`config.mk`:
```
export PLATFORM = asap7
export DESIGN_NAME = uc_sequencer
export DESIGN_NICKNAME = d
export VERILOG_FILES = /design/src/rtl/uc_seq_pkg.sv /design/src/rtl/uc_stack.sv /design/src/rtl/uc_sequencer.sv
export SDC_FILE = /design/constraint.sdc
export NUM_CORES = 1
export LEC_CHECK = 0
export BUFFER_PORTS_ARGS = -buffer_cell BUFx2_ASAP7_75t_R
export CORE_UTILIZATION = 27
export CORNER = TC
export CTS_CLUSTER_DIAMETER = 50
export DETAILED_ROUTE_END_ITERATION = 16
export GPL_TIMING_DRIVEN = 0
export SETUP_SLACK_MARGIN = 5.0
export SYNTH_ARGS = -nofsm -noshare
export SYNTH_HDL_FRONTEND = slang
export SYNTH_HIERARCHICAL = 1
export SYNTH_MINIMUM_KEEP_SIZE = 0
export SYNTH_SLANG_ARGS = --single-unit
```
`constraint.sdc`:
```
# times in ps, capacitances in fF
create_clock -name clock -period 670 [get_ports clock]
set_clock_uncertainty 15 [all_clocks]
set_input_delay 33.5 -clock clock [delete_from_list [all_inputs] [get_ports clock]]
set_output_delay 33.5 -clock clock [all_outputs]
set_load 1 [all_outputs]
```
`src/rtl/uc_seq_pkg.sv`:
```
// Shared definitions for the microcode sequencer: op encoding, default widths,
// and the select-width helper used for the condition index port.
package uc_seq_pkg;

    localparam int DEF_ADDR_W      = 12;
    localparam int DEF_STACK_DEPTH = 4;
    localparam int DEF_COND_W      = 8;
    localparam int DEF_CTR_W       = 8;

    typedef enum logic [2:0] {
        OP_NEXT   = 3'd0,
        OP_JUMP   = 3'd1,
        OP_CALL   = 3'd2,
        OP_RETURN = 3'd3,
        OP_MAP    = 3'd4,
        OP_LDCTR  = 3'd5,
        OP_LOOP   = 3'd6,
        OP_HOLD   = 3'd7
    } uc_op_e;

    function automatic int sel_w(input int n);
        return (n > 1) ? $clog2(n) : 1;
    endfunction

endpackage

```
`src/rtl/uc_stack.sv`:
```
// LIFO return-address stack; push into a full stack and pop from an empty one are ignored.
// One-cycle update, dout shows the current top entry combinationally.
module uc_stack
    import uc_seq_pkg::*;
#(
    parameter int ADDR_W      = DEF_ADDR_W,
    parameter int STACK_DEPTH = DEF_STACK_DEPTH
) (
    input  logic                             clock,
    input  logic                             reset,
    input  logic                             push,
    input  logic                             pop,
    input  logic [ADDR_W-1:0]                din,
    output logic [ADDR_W-1:0]                dout,
    output logic                             full,
    output logic                             empty,
    output logic [$clog2(STACK_DEPTH+1)-1:0] sp
);

    localparam int SP_W  = $clog2(STACK_DEPTH + 1);
    localparam int IDX_W = $clog2(STACK_DEPTH);
    localparam logic [SP_W-1:0] FULL_LVL = SP_W'(STACK_DEPTH);

    logic [ADDR_W-1:0] mem_q [2**IDX_W];
    logic [SP_W-1:0]   sp_q;
    logic [SP_W-1:0]   sp_d;
    logic [IDX_W-1:0]  rd_idx;

    assign full   = (sp_q == FULL_LVL);
    assign empty  = (sp_q == '0);
    assign sp     = sp_q;
    // Low bits of sp-1 address the top entry for every occupancy 1..STACK_DEPTH.
    assign rd_idx = sp_q[IDX_W-1:0] - IDX_W'(1);
    assign dout   = mem_q[rd_idx];

    always_comb begin
        sp_d = sp_q;
        if (push && !full) begin
            sp_d = sp_q + SP_W'(1);
        end else if (pop && !empty) begin
            sp_d = sp_q - SP_W'(1);
        end
    end

    always_ff @(posedge clock) begin
        if (!reset) begin
            sp_q <= '0;
        end else begin
            sp_q <= sp_d;
        end
    end

    always_ff @(posedge clock) begin
        if (push && !full) begin
            mem_q[sp_q[IDX_W-1:0]] <= din;
        end
    end

endmodule

```
`src/rtl/uc_sequencer.sv`:
```
// Microcode address sequencer: registered upc with jump/call/return/map/loop ops.
// Optional sticky stack error flag when UC_SEQ_STACK_CHECK_EN is defined; stall freezes all state.
module uc_sequencer
    import uc_seq_pkg::*;
#(
    parameter int ADDR_W      = DEF_ADDR_W,
    parameter int STACK_DEPTH = DEF_STACK_DEPTH,
    parameter int COND_W      = DEF_COND_W,
    parameter int CTR_W       = DEF_CTR_W
) (
    input  logic                             clock,
    input  logic                             reset,
    input  logic                             stall,
    input  logic [2:0]                       op,
    input  logic [ADDR_W-1:0]                d_in,
    input  logic [ADDR_W-1:0]                map_in,
    input  logic [COND_W-1:0]                cond,
    input  logic [sel_w(COND_W)-1:0]         cond_sel,
    input  logic                             cond_inv,
    output logic [ADDR_W-1:0]                uc_address,
    output logic                             ctr_zero,
    output logic [$clog2(STACK_DEPTH+1)-1:0] sp,
    output logic                             stack_err
);

    localparam int SEL_W = sel_w(COND_W);

    logic [ADDR_W-1:0]    upc_q, upc_d, upc_inc;
    logic [CTR_W-1:0]     ctr_q, ctr_d;
    logic [2**SEL_W-1:0]  cond_ext;
    logic                 taken;
    logic                 stk_push, stk_pop, stk_full, stk_empty;
    logic [ADDR_W-1:0]    stk_top;

    // Zero-extend so out-of-range selects read as 0 without a compare.
    always_comb begin
        cond_ext             = '0;
        cond_ext[COND_W-1:0] = cond;
    end

    assign taken   = cond_ext[cond_sel] ^ cond_inv;
    assign upc_inc = upc_q + ADDR_W'(1);

    assign stk_push = !stall && taken && (op == OP_CALL);
    assign stk_pop  = !stall && taken && (op == OP_RETURN);

    uc_stack #(
        .ADDR_W      (ADDR_W),
        .STACK_DEPTH (STACK_DEPTH)
    ) u_stack (
        .clock (clock),
        .reset (reset),
        .push  (stk_push),
        .pop   (stk_pop),
        .din   (upc_inc),
        .dout  (stk_top),
        .full  (stk_full),
        .empty (stk_empty),
        .sp    (sp)
    );

    always_comb begin
        upc_d = upc_inc;
        ctr_d = ctr_q;
        case (op)
            OP_NEXT:   upc_d = upc_inc;
            OP_JUMP:   upc_d = taken ? d_in : upc_inc;
            OP_CALL:   upc_d = taken ? d_in : upc_inc;
            OP_RETURN: upc_d = (taken && !stk_empty) ? stk_top : upc_inc;
            OP_MAP:    upc_d = map_in;
            OP_LDCTR:  ctr_d = d_in[CTR_W-1:0];
            OP_LOOP: begin
                if (ctr_q != '0) begin
                    ctr_d = ctr_q - CTR_W'(1);
                    upc_d = d_in;
                end
            end
            OP_HOLD:   upc_d = upc_q;
            default:   upc_d = upc_inc;
        endcase
    end

    always_ff @(posedge clock) begin
        if (!reset) begin
            upc_q <= '0;
            ctr_q <= '0;
        end else if (!stall) begin
            upc_q <= upc_d;
            ctr_q <= ctr_d;
        end
    end

    assign uc_address = upc_q;
    assign ctr_zero   = (ctr_q == '0);

`ifdef UC_SEQ_STACK_CHECK_EN
    logic stack_err_q, stack_err_d;
    logic ovf_evt, unf_evt;

    assign ovf_evt     = taken && (op == OP_CALL)   && stk_full;
    assign unf_evt     = taken && (op == OP_RETURN) && stk_empty;
    assign stack_err_d = stack_err_q | ovf_evt | unf_evt;

    always_ff @(posedge clock) begin
        if (!reset) begin
            stack_err_q <= 1'b0;
        end else if (!stall) begin
            stack_err_q <= stack_err_d;
        end
    end

    assign stack_err = stack_err_q;
`else
    assign stack_err = 1'b0;
`endif

endmodule

```
==> results of run 1 <==
-- power by group through the flow --
| stage | combinational [W] | clock [W] | sequential [W] |
|---|---|---|---|
| global route | 0.0000821 | 0.000102 | 0.000154 |
| finish | 0.0000782 | 0.0000961 | 0.000153 |
| global placement | 0.0000754 | 0 | 0.000159 |
| CTS | 0.0000782 | 0.0000976 | 0.000153 |
| floorplan | 0.0000605 | 0 | 0.000158 |
| detailed placement | 0.0000755 | 0 | 0.000159 |
-- flip-flops by register name, summed over array words and instances (netlist names) --
signal and flops:
ctr_q 8, u_stack/mem_q 48, u_stack/sp 3, uc_address 12
-- metal layers --
metal	wire (um)	vias to the layer above	track usage
M1	-	2166	-
M2	690	2943	0.1520
M3	747	324	0.1181
M4	135	51	0.01680
M5	37	0	0.01484
M6	0	0	0
M7	0	-	0
-- final timing paths --
| path | from | to | slack (ps) | depth (start not counted) |
|---|---|---|---|---|
| max | uc_address[0]$_SDFFE_PN0P_ | uc_address[10]$_SDFFE_PN0P_ | 256 | 8 |
| min | d_in[1] | uc_address[1]$_SDFFE_PN0P_ | 9 | 4 |
| max reg2reg | uc_address[0]$_SDFFE_PN0P_ | uc_address[10]$_SDFFE_PN0P_ | 256 | 8 |
| min reg2reg | u_stack/mem_q[2][2]$_DFFE_PP_ | u_stack/mem_q[2][2]$_DFFE_PP_ | 50 | 2 |
-- cells in the final DEF, fill, tap and decap left out, drive strengths merged, types with 2 or more instances in the layout --
cell / count
AO221: 16
OR2: 5
AOI21: 11
OAI21: 4
DFFHQN: 71
AND3: 14
AND5: 2
OA21: 45
AND4: 30
AO21: 86
XNOR2: 10
INV: 70
NAND2: 18
NOR2: 29
OA31: 10
BUF: 136
AO22: 2
OR3: 7
OAI22: 3
AND2: 43
OA211: 29
OR4: 15
-- tightest hold or removal path: stages --
cell	delay, ps
BUFx2	15
BUFx2	19
OA21x2	17
OA31x2	23
-- through the flow --
stage / worst slack (ps) / total power [W] / util / area, um^2 / instances
2_1_floorplan: 266.1 / 0.0002181 / - / 67.16 / 566
3_3_place_gp: 206.5 / 0.0002340 / 0.3032 / 74.62 / 738
3_5_place_dp: 205.0 / 0.0002341 / 0.3032 / 74.62 / 738
4_1_cts: 255.6 / 0.0003291 / 0.3175 / 78.12 / 776
5_1_grt: 246.4 / 0.0003377 / 0.3175 / 78.12 / 776
6_report: 256.5 / 0.0003275 / 0.3175 / 78.12 / 776
-- area by class of cell --
cell class / count / area [um^2]
clock inverters: 5 / 0.4666
plain buffers: 47 / 4.053
fillers: 1177 / 168.0
tie cells: 1 / 0.04374
clock buffers: 11 / 1.429
multi-input cells: 382 / 39.47
well taps: 116 / 3.383
flip-flops and latches: 71 / 20.70
repair buffers: 78 / 5.686
inverters: 65 / 2.887
-- what timing repair did --
action	4_1_cts	5_1_grt
hold buffers	22	0
setup buffers	0	0
endpoints found under the hold margin	19	0
resized for setup	0	0
setup endpoints to repair	0	0
==> results.md, run 1 <==
- Status: finished, final reports clean
- Share of layout cells above drive strength 1: 0.4303
- Site Rows: 58
- Least-Margin Pin Slew: 84.71 ps
- Vias: 5,484
- Chip width: 17.77 um
- Port bufs: 56
- Sequential share of power: 0.468
- Largest net degree at the start of global routing: 14
- H-tree levels: 3
- Total GRT Usage: 0.06180
- Initial core utilization: 0.2729
- Area Growth Syn to Fin: 16.33%
- CTS clk-pin slew, worst paths: 25 ps
- Vias per cell: 7.067
- Sink Count: 71
- Yosys warns: 33
- Worst hold slack: 9.215 ps
- Clk Latency, worst-skew pair: 66 ps
- Synth Cell Area: 67.16 um^2
- Antenna fix cells: 0
- Net switching power figure: 0.00009789 W
- RSZ-0062 raised after global routing: no
- DRT Pass-1 Iters: 4
- DRT Wirelength: 1.611 mm
- Final min period: 413.5 ps
- CP max-delay cell: DFFHQNx1
- CTS tree: built
- Clk root buf: BUFx4
- Routed length per instance: 2.076 um
- Final worst-path cycle share: 0.6172
- Crit end category: flip-flop
- CP delay by family, top: simple AND/OR/NAND/NOR gates
- Max-cap violations: 0
- Fin Setup TNS: 0 ps
- Startpoint Class: flip-flop
- Slew headroom: 0.7353
- DP Wirelength: 1.206 mm
- Worst hold path type: input pin to flip-flop
- Cells along the critical path: OR5x1 > OR4x1 > OR3x1 > XNOR2x1 > AND2x2 > AO221x1 > OA31x2 > BUFx2
- Leakage: 75.74 nW
- PD cells: 4193 nW/um^2
- Worst Path Max Fanout: 10
- Die Area: 315.8 um^2
- Internal power: 0.0002296 W
- Top Ports: 59
- Vias in the first global route: 5,017
- Net count after synthesis: 608
- Clock group share of total power: 0.294
- Nets: 697
- Peak VDD IR: 0.001254 V
- Fmax: 2418 MHz
- Crit-path max cell delay: 85 ps
- Required time of the critical path: 718 ps
- Crit path kind: flip-flop to flip-flop
- Core Region: 246.1 um^2
- First-pass GRT wire length: 2.517 mm
- Gate power share: 0.239
- Arrival time of the worst setup path: 462 ps
- Average cell area after synthesis: 0.1186 um^2
- Buf+Inv Stages, Crit Path: 1
- Max Buffers Root-to-Sink: 2
- Switching Fraction: 0.2989
- Global placement routability congestion: 0.5631
- Iteration-0 DRC count of the detailed router: 95
- GRT overflow: 0
- Max-slew violations: 0
- CTS Buf Count: 9
- Final hold violations: 0
- Post-route ant nets: 0
- DRC violations left: 0
- Cell count after synthesis: 566
- Chip Height: 17.77 um
- Count of final setup violators: 0
(Power assumes the default switching activity.)
==> run 2, diff against run 1 <==
clock period = 330 ps   (was 670 ps; I/O delays follow)
==> run 2 against run 1 <==
The run now ends with negative setup slack unresolved. Worst hold slack lost 4.3 ps. Sequential share of layout area shrank 2.1 points. Wire length grew 2.9%. Highest routed layer unchanged.
==> results.md, run 2 (same netlist as run 1, synthesis figures left out) <==
- Sink Count: 71 (unchanged)
- Pre-CTS WS: -55.81 ps (was 205.0 ps)
- Global placement routability congestion: 0.5747 (was 0.5631)
- Max reg flops: 48 (unchanged)
- Hold Crit Depth: 4 (unchanged)
- DRT Wirelength: 1.658 mm (was 1.611 mm)
- M3 routed WL: 795 um (was 747 um)
- Leakage: 87.99 nW (was 75.74 nW)
- Sequential Area: 20.72 um^2 (was 20.70 um^2)
- Count of final setup violators: 4 (was 0)
- DRC violations left: 0 (unchanged)
- Top Ports: 59 (unchanged)
- Post-route ant nets: 0 (unchanged)
- Max-slew violations: 0 (unchanged)
- Vias in the first global route: 5,112 (was 5,017)
- Largest net degree at the start of global routing: 14 (unchanged)
- Crit end category: flip-flop (unchanged)
- DRT Pass-1 Iters: 4 (unchanged)
- Final worst-path cycle share: 1.013 (was 0.6172)
- Die Area: 315.8 um^2 (unchanged)
- Antenna fix cells: 0 (unchanged)
- Worst Path Max Fanout: 4 (was 10)
- Clk root buf: BUFx4 (unchanged)
- Site Rows: 58 (unchanged)
- H-tree levels: 3 (unchanged)
- Worst hold path type: input pin to flip-flop (unchanged)
- Share of layout cells above drive strength 1: 0.4922 (was 0.4303)
- Area after DPL: 76.52 um^2 (was 74.62 um^2)
- Vias per cell: 6.765 (was 7.067)
- Final hold violations: 0 (unchanged)
- Peak VDD IR: 0.002710 V (was 0.001254 V)
- DP Wirelength: 1.222 mm (was 1.206 mm)
- GRT overflow: 0 (unchanged)
- Chip width: 17.77 um (unchanged)
- Slew headroom: 0.8263 (was 0.7353)
- Final min period: 334.4 ps (was 413.5 ps)
- Max Buffers Root-to-Sink: 2 (unchanged)
- Routed length per instance: 2.010 um (was 2.076 um)
- FILL cells: 1,169 (was 1,177)
- CTS tree: built (unchanged)
- Area Growth Syn to Fin: 26.57% (was 16.33%)
- Worst r2r path cells: 7 (was 8)
- Initial core utilization: 0.2729 (unchanged)
- Failing checks: negative setup slack
- Total GRT Usage: 0.06236 (was 0.06180)
- Arrival time of the worst setup path: 384 ps (was 462 ps)
- First-pass GRT wire length: 2.540 mm (was 2.517 mm)
- Max-cap violations: 0 (unchanged)
- Crit path kind: flip-flop to flip-flop (unchanged)
- Core Region: 246.1 um^2 (unchanged)
- Vias: 5,581 (was 5,484)
- DRT M2 WL: 709 um (was 690 um)
- CTS Buf Count: 9 (unchanged)
- Chip Height: 17.77 um (unchanged)
- Required time of the critical path: 379 ps (was 718 ps)
- PD cells: 8589 nW/um^2 (was 4193 nW/um^2)
- Status: finished, violations left (was finished, final reports clean)
- Final worst slack: -4.449 ps (was 256.5 ps)
- Commonest non-fill, non-tap cells in the layout: BUFx2, AO21x1, DFFHQNx1 (unchanged)
- Port bufs: 56 (unchanged)
- Fmax: 2990 MHz (was 2418 MHz)
- Clk Latency, worst-skew pair: 66 ps (about the same)
- Nets: 746 (was 697)
- Startpoint Class: flip-flop (unchanged)
- RSZ-0062 raised after global routing: yes (was no)
- Multi-input gate area in the final layout: 40.49 um^2 (was 39.47 um^2)
- Iteration-0 DRC count of the detailed router: 121 (was 95)
- Post-route design area: 85.00 um^2 (was 78.12 um^2)
- Least-Margin Pin Slew: 55.58 ps (was 84.71 ps)
- CTS clk-pin slew, worst paths: 24 ps (was 25 ps)
- WL M4: 116 um (was 135 um)
- Commonest non-fill, non-tap cell in the layout: BUFx2 (unchanged)
[run 2: changes by cell type in the layout (fill, tap and decap cells not counted), moves of 2 or more]
cell	before	now
AND3x4	0	2
INVx1	63	61
BUFx2	115	127
BUFx3	5	29
NOR2x2	0	8
BUFx12f	1	5
AND3x1	14	11
AND2x4	0	2
BUFx6f	5	13
AND2x2	43	41
NOR2x1	29	21
[run 2: path summary, 6_finish.rpt]
| kind | end | start | slack (ps) |
|---|---|---|---|
| setup / recovery | u_stack/mem_q[3][11]$_DFFE_PP_ | uc_address[0]$_SDFFE_PN0P_ | -4 |
| setup reg to reg | u_stack/mem_q[3][11]$_DFFE_PP_ | uc_address[0]$_SDFFE_PN0P_ | -4 |
| hold reg to reg | u_stack/mem_q[2][9]$_DFFE_PP_ | u_stack/mem_q[2][9]$_DFFE_PP_ | 50 |
| hold / removal | uc_address[1]$_SDFFE_PN0P_ | map_in[1] | 5 |
[run 2: power breakdown]
| group | leakage, nW | switching, W | internal [W] |
|---|---|---|---|
| combinational | 68.9 | 0.0000798 | 0.000101 |
| sequential | 15.8 | 0.0000220 | 0.000291 |
| clock | 3.29 | 0.000105 | 0.000131 |
[run 2: metrics by stage]
stage | cells | hold slack, ps | total power, W | util | TNS (ps)
2_1_floorplan | 566 | 3.550 | 0.0004537 | - | -132.2
5_1_grt | 825 | 1.628 | 0.0007502 | 0.3454 | -41.25
6_report | 825 | 4.945 | 0.0007301 | 0.3454 | -8.795
3_3_place_gp | 738 | 36.17 | 0.0004855 | 0.3109 | -2302
3_5_place_dp | 738 | 34.36 | 0.0004861 | 0.3109 | -2305
4_1_cts | 814 | 2.890 | 0.0007273 | 0.3400 | -19.48
[run 2: timing repair]
action / 4_1_cts / 5_1_grt
endpoints found under the hold margin: 23 / 0
gates resized for setup: 8 / 7
endpoints found under the setup margin: 23 / 21
cloned: 0 / 1
pin swaps: 10 / 8
setup buffers: 12 / 11
hold buffers: 48 / 0
[run 2: metal layers]
layer,up-vias,global-route usage,part of all wire
M6,0,0,0
M4,49,0.01974,0.070
M5,0,0.01243,0.022
M1,2264,-,-
M2,2964,0.1511,0.43
M7,-,0,0
M3,304,0.1208,0.48
[run 2: area by class of cell]
type                    count  share of cell area
clock inverters             3            0.003774
repair buffers            128              0.1160
flip-flops and latches     71              0.2437
tie cells                   1           0.0005146
well taps                 116             0.03979
plain buffers              46             0.06106
inverters                  65             0.03448
clock buffers              13             0.02436
multi-input cells         382              0.4763
[run 2: worst max-delay path, stage by stage, from the launching register on]
cell	delay (ps)
DFFHQNx2	63
OR5x1	52
OR4x1	48
OR4x1	46
XNOR2x1	30
BUFx6f	23
OR4x1	37
OA21x2	18
==> run 3, diff against run 2 <==
SETUP_SLACK_MARGIN = not set   (was 5.0)
==> run 3 against run 2 <==
The run still ends with negative setup slack unresolved. Sequential cell count unchanged. Sequential share of layout area up 0.40 points. Utilization down 0.56 points. Final area down 1.6%. Wire length up 0.54%. Worst hold slack worse by 0.57 ps. Die area unchanged. Global-route usage about the same.
==> results.md, run 3 (same netlist as run 1, synthesis figures left out) <==
- Clk root buf: BUFx4 (unchanged)
- Area after DPL: 76.20 um^2 (was 76.52 um^2)
- Chip Height: 17.77 um (unchanged)
- Worst hold path type: input pin to flip-flop (unchanged)
- Hold path endpoint: uc_address[1]$_SDFFE_PN0P_ (unchanged)
- Share of layout cells above drive strength 1: 0.4822 (was 0.4922)
- Startpoint Class: flip-flop (unchanged)
- Final min period: 338.6 ps (was 334.4 ps)
- DRC violations left: 0 (unchanged)
- Vias per cell: 6.969 (was 6.765)
- Total GRT Usage: 0.06259 (was 0.06236)
- Die Area: 315.8 um^2 (unchanged)
- Top Ports: 59 (unchanged)
- Chip width: 17.77 um (unchanged)
- Site Rows: 58 (unchanged)
- Max Buffers Root-to-Sink: 2 (unchanged)
- Crit end category: flip-flop (unchanged)
- Area Growth Syn to Fin: 24.53% (was 26.57%)
- Arrival time of the worst setup path: 387 ps (was 384 ps)
- RSZ-0062 raised after global routing: yes (unchanged)
- Leakage: 84.23 nW (was 87.99 nW)
- CTS Buf Count: 9 (unchanged)
- Nets: 738 (was 746)
- Required time of the critical path: 378 ps (was 379 ps)
- Least-Margin Pin Slew: 56.13 ps (was 55.58 ps)
- Post-route ant nets: 0 (unchanged)
- Core Region: 246.1 um^2 (unchanged)
- Commonest non-fill, non-tap cell in the layout: BUFx2 (unchanged)
- Clk Latency, worst-skew pair: 66 ps (about the same)
- Max-slew violations: 0 (unchanged)
- DRT Wirelength: 1.667 mm (was 1.658 mm)
- HP Start: map_in[1] (unchanged)
- Pre-CTS WS: -57.55 ps (was -55.81 ps)
- Failing checks: negative setup slack (unchanged)
- Final worst-path cycle share: 1.026 (was 1.013)
- Global placement routability congestion: 0.5628 (was 0.5747)
- DRT Pass-1 Iters: 4 (unchanged)
- Worst hold slack: 4.374 ps (was 4.945 ps)
- Max reg flops: 48 (unchanged)
- Status: finished, violations left (unchanged)
- Count of final setup violators: 8 (was 4)
- Initial core utilization: 0.2729 (unchanged)
- Port bufs: 56 (unchanged)
- CTS tree: built (unchanged)
- FILL cells: 1,167 (was 1,169)
- Slew headroom: 0.8246 (was 0.8263)
- Iteration-0 DRC count of the detailed router: 113 (was 121)
- First-pass GRT wire length: 2.575 mm (was 2.540 mm)
- Commonest non-fill, non-tap cells in the layout: BUFx2, AO21x1, DFFHQNx1 (unchanged)
- Routed length per instance: 2.040 um (was 2.010 um)
- Largest net degree at the start of global routing: 19 (was 14)
- Worst Path Max Fanout: 4 (unchanged)
- Critical R2R Launch: uc_address[3]$_SDFFE_PN0P_ (was uc_address[0]$_SDFFE_PN0P_)
- Antenna fix cells: 0 (unchanged)
- Vias in the first global route: 5,174 (was 5,112)
- Fmax: 2953 MHz (was 2990 MHz)
- PD cells: 8393 nW/um^2 (was 8589 nW/um^2)
- H-tree levels: 3 (unchanged)
- Final hold violations: 0 (unchanged)
- Peak VDD IR: 0.003023 V (was 0.002710 V)
- Overall power: 0.0007019 W (was 0.0007301 W)
- Sink Count: 71 (unchanged)
- End of the worst register-to-register path: u_stack/mem_q[3][11]$_DFFE_PP_ (unchanged)
- Worst r2r path cells: 7 (unchanged)
- Hold Crit Depth: 4 (unchanged)
- Crit path kind: flip-flop to flip-flop (unchanged)
- Max-cap violations: 0 (unchanged)
- Vias: 5,694 (was 5,581)
- Post-route design area: 83.63 um^2 (was 85.00 um^2)
- R2R Setup Slk: -9 ps (was -4 ps)
- GRT overflow: 0 (unchanged)
- Final worst slack: -8.587 ps (was -4.449 ps)
- DP Wirelength: 1.216 mm (was 1.222 mm)
- CTS clk-pin slew, worst paths: 27 ps (was 24 ps)
## run 3: cell types whose count changed in the layout (fill, tap and decap cells not counted), sizes merged
cell	before	now
BUF	187	177
CKINVDC	0	1
INV	68	69
## run 3: how the worst max path moves through the flow
stage | endpoint | startpoint
detailed placement | uc_address[10]$_SDFFE_PN0P_ | uc_address[0]$_SDFFE_PN0P_
finish | u_stack/mem_q[3][11]$_DFFE_PP_ | uc_address[3]$_SDFFE_PN0P_
CTS | u_stack/mem_q[3][11]$_DFFE_PP_ | uc_address[3]$_SDFFE_PN0P_
floorplan | uc_address[10]$_SDFFE_PN0P_ | uc_address[0]$_SDFFE_PN0P_
global route | u_stack/mem_q[3][11]$_DFFE_PP_ | uc_address[3]$_SDFFE_PN0P_
global placement | uc_address[10]$_SDFFE_PN0P_ | uc_address[0]$_SDFFE_PN0P_
## run 3: worst max-delay path, stage by stage (launching register included)
cell and delay, ps:
DFFHQNx1 61, OR5x1 54, OR4x1 51, OR4x1 47, XNOR2x1 29, BUFx6f 22, OR4x1 37, OA21x2 18
## run 3: area by class of cell
cell class	instances	area, um^2	share of cell area
plain buffers	45	4.739	0.05666
clock buffers	11	1.560	0.01865
repair buffers	121	9.113	0.1090
tie cells	1	0.04374	0.0005230
clock inverters	5	0.7582	0.009066
well taps	116	3.383	0.04045
flip-flops and latches	71	20.72	0.2477
inverters	65	2.916	0.03487
multi-input cells	382	40.40	0.4831
## run 3: layer usage
layer  wire [um]  GRT usage
M5            46    0.01534
M3           777     0.1203
M2           719     0.1554
M7             0          0
M4           124    0.01423
M6             0          0
## run 3: timing repair
action,in CTS,in global routing
gates resized for setup,1,6
gates cloned,0,1
hold endpoints to repair,23,1
setup endpoints to repair,22,18
pin swaps,7,4
hold buffers,47,1
setup buffers,13,3
## run 3: power breakdown
part / total, W / internal (W) / switching (W) / leakage, nW
clock: 0.000211 / 0.000102 / 0.000109 / 2.79
combinational: 0.000177 / 0.0000979 / 0.0000792 / 65.6
sequential: 0.000313 / 0.000291 / 0.0000220 / 15.8
total: 0.000702 / 0.000491 / 0.000210 / 84.2
## run 3: through the flow
| step | instances | TNS (ps) | utilization |
|---|---|---|---|
| floorplan | 566 | -130.7 | - |
| global placement | 738 | -2385 | 0.3096 |
| detailed placement | 738 | -2409 | 0.3096 |
| CTS | 813 | -37.27 | 0.3376 |
| global route | 817 | -114.4 | 0.3399 |
| finish | 817 | -36.27 | 0.3399 |
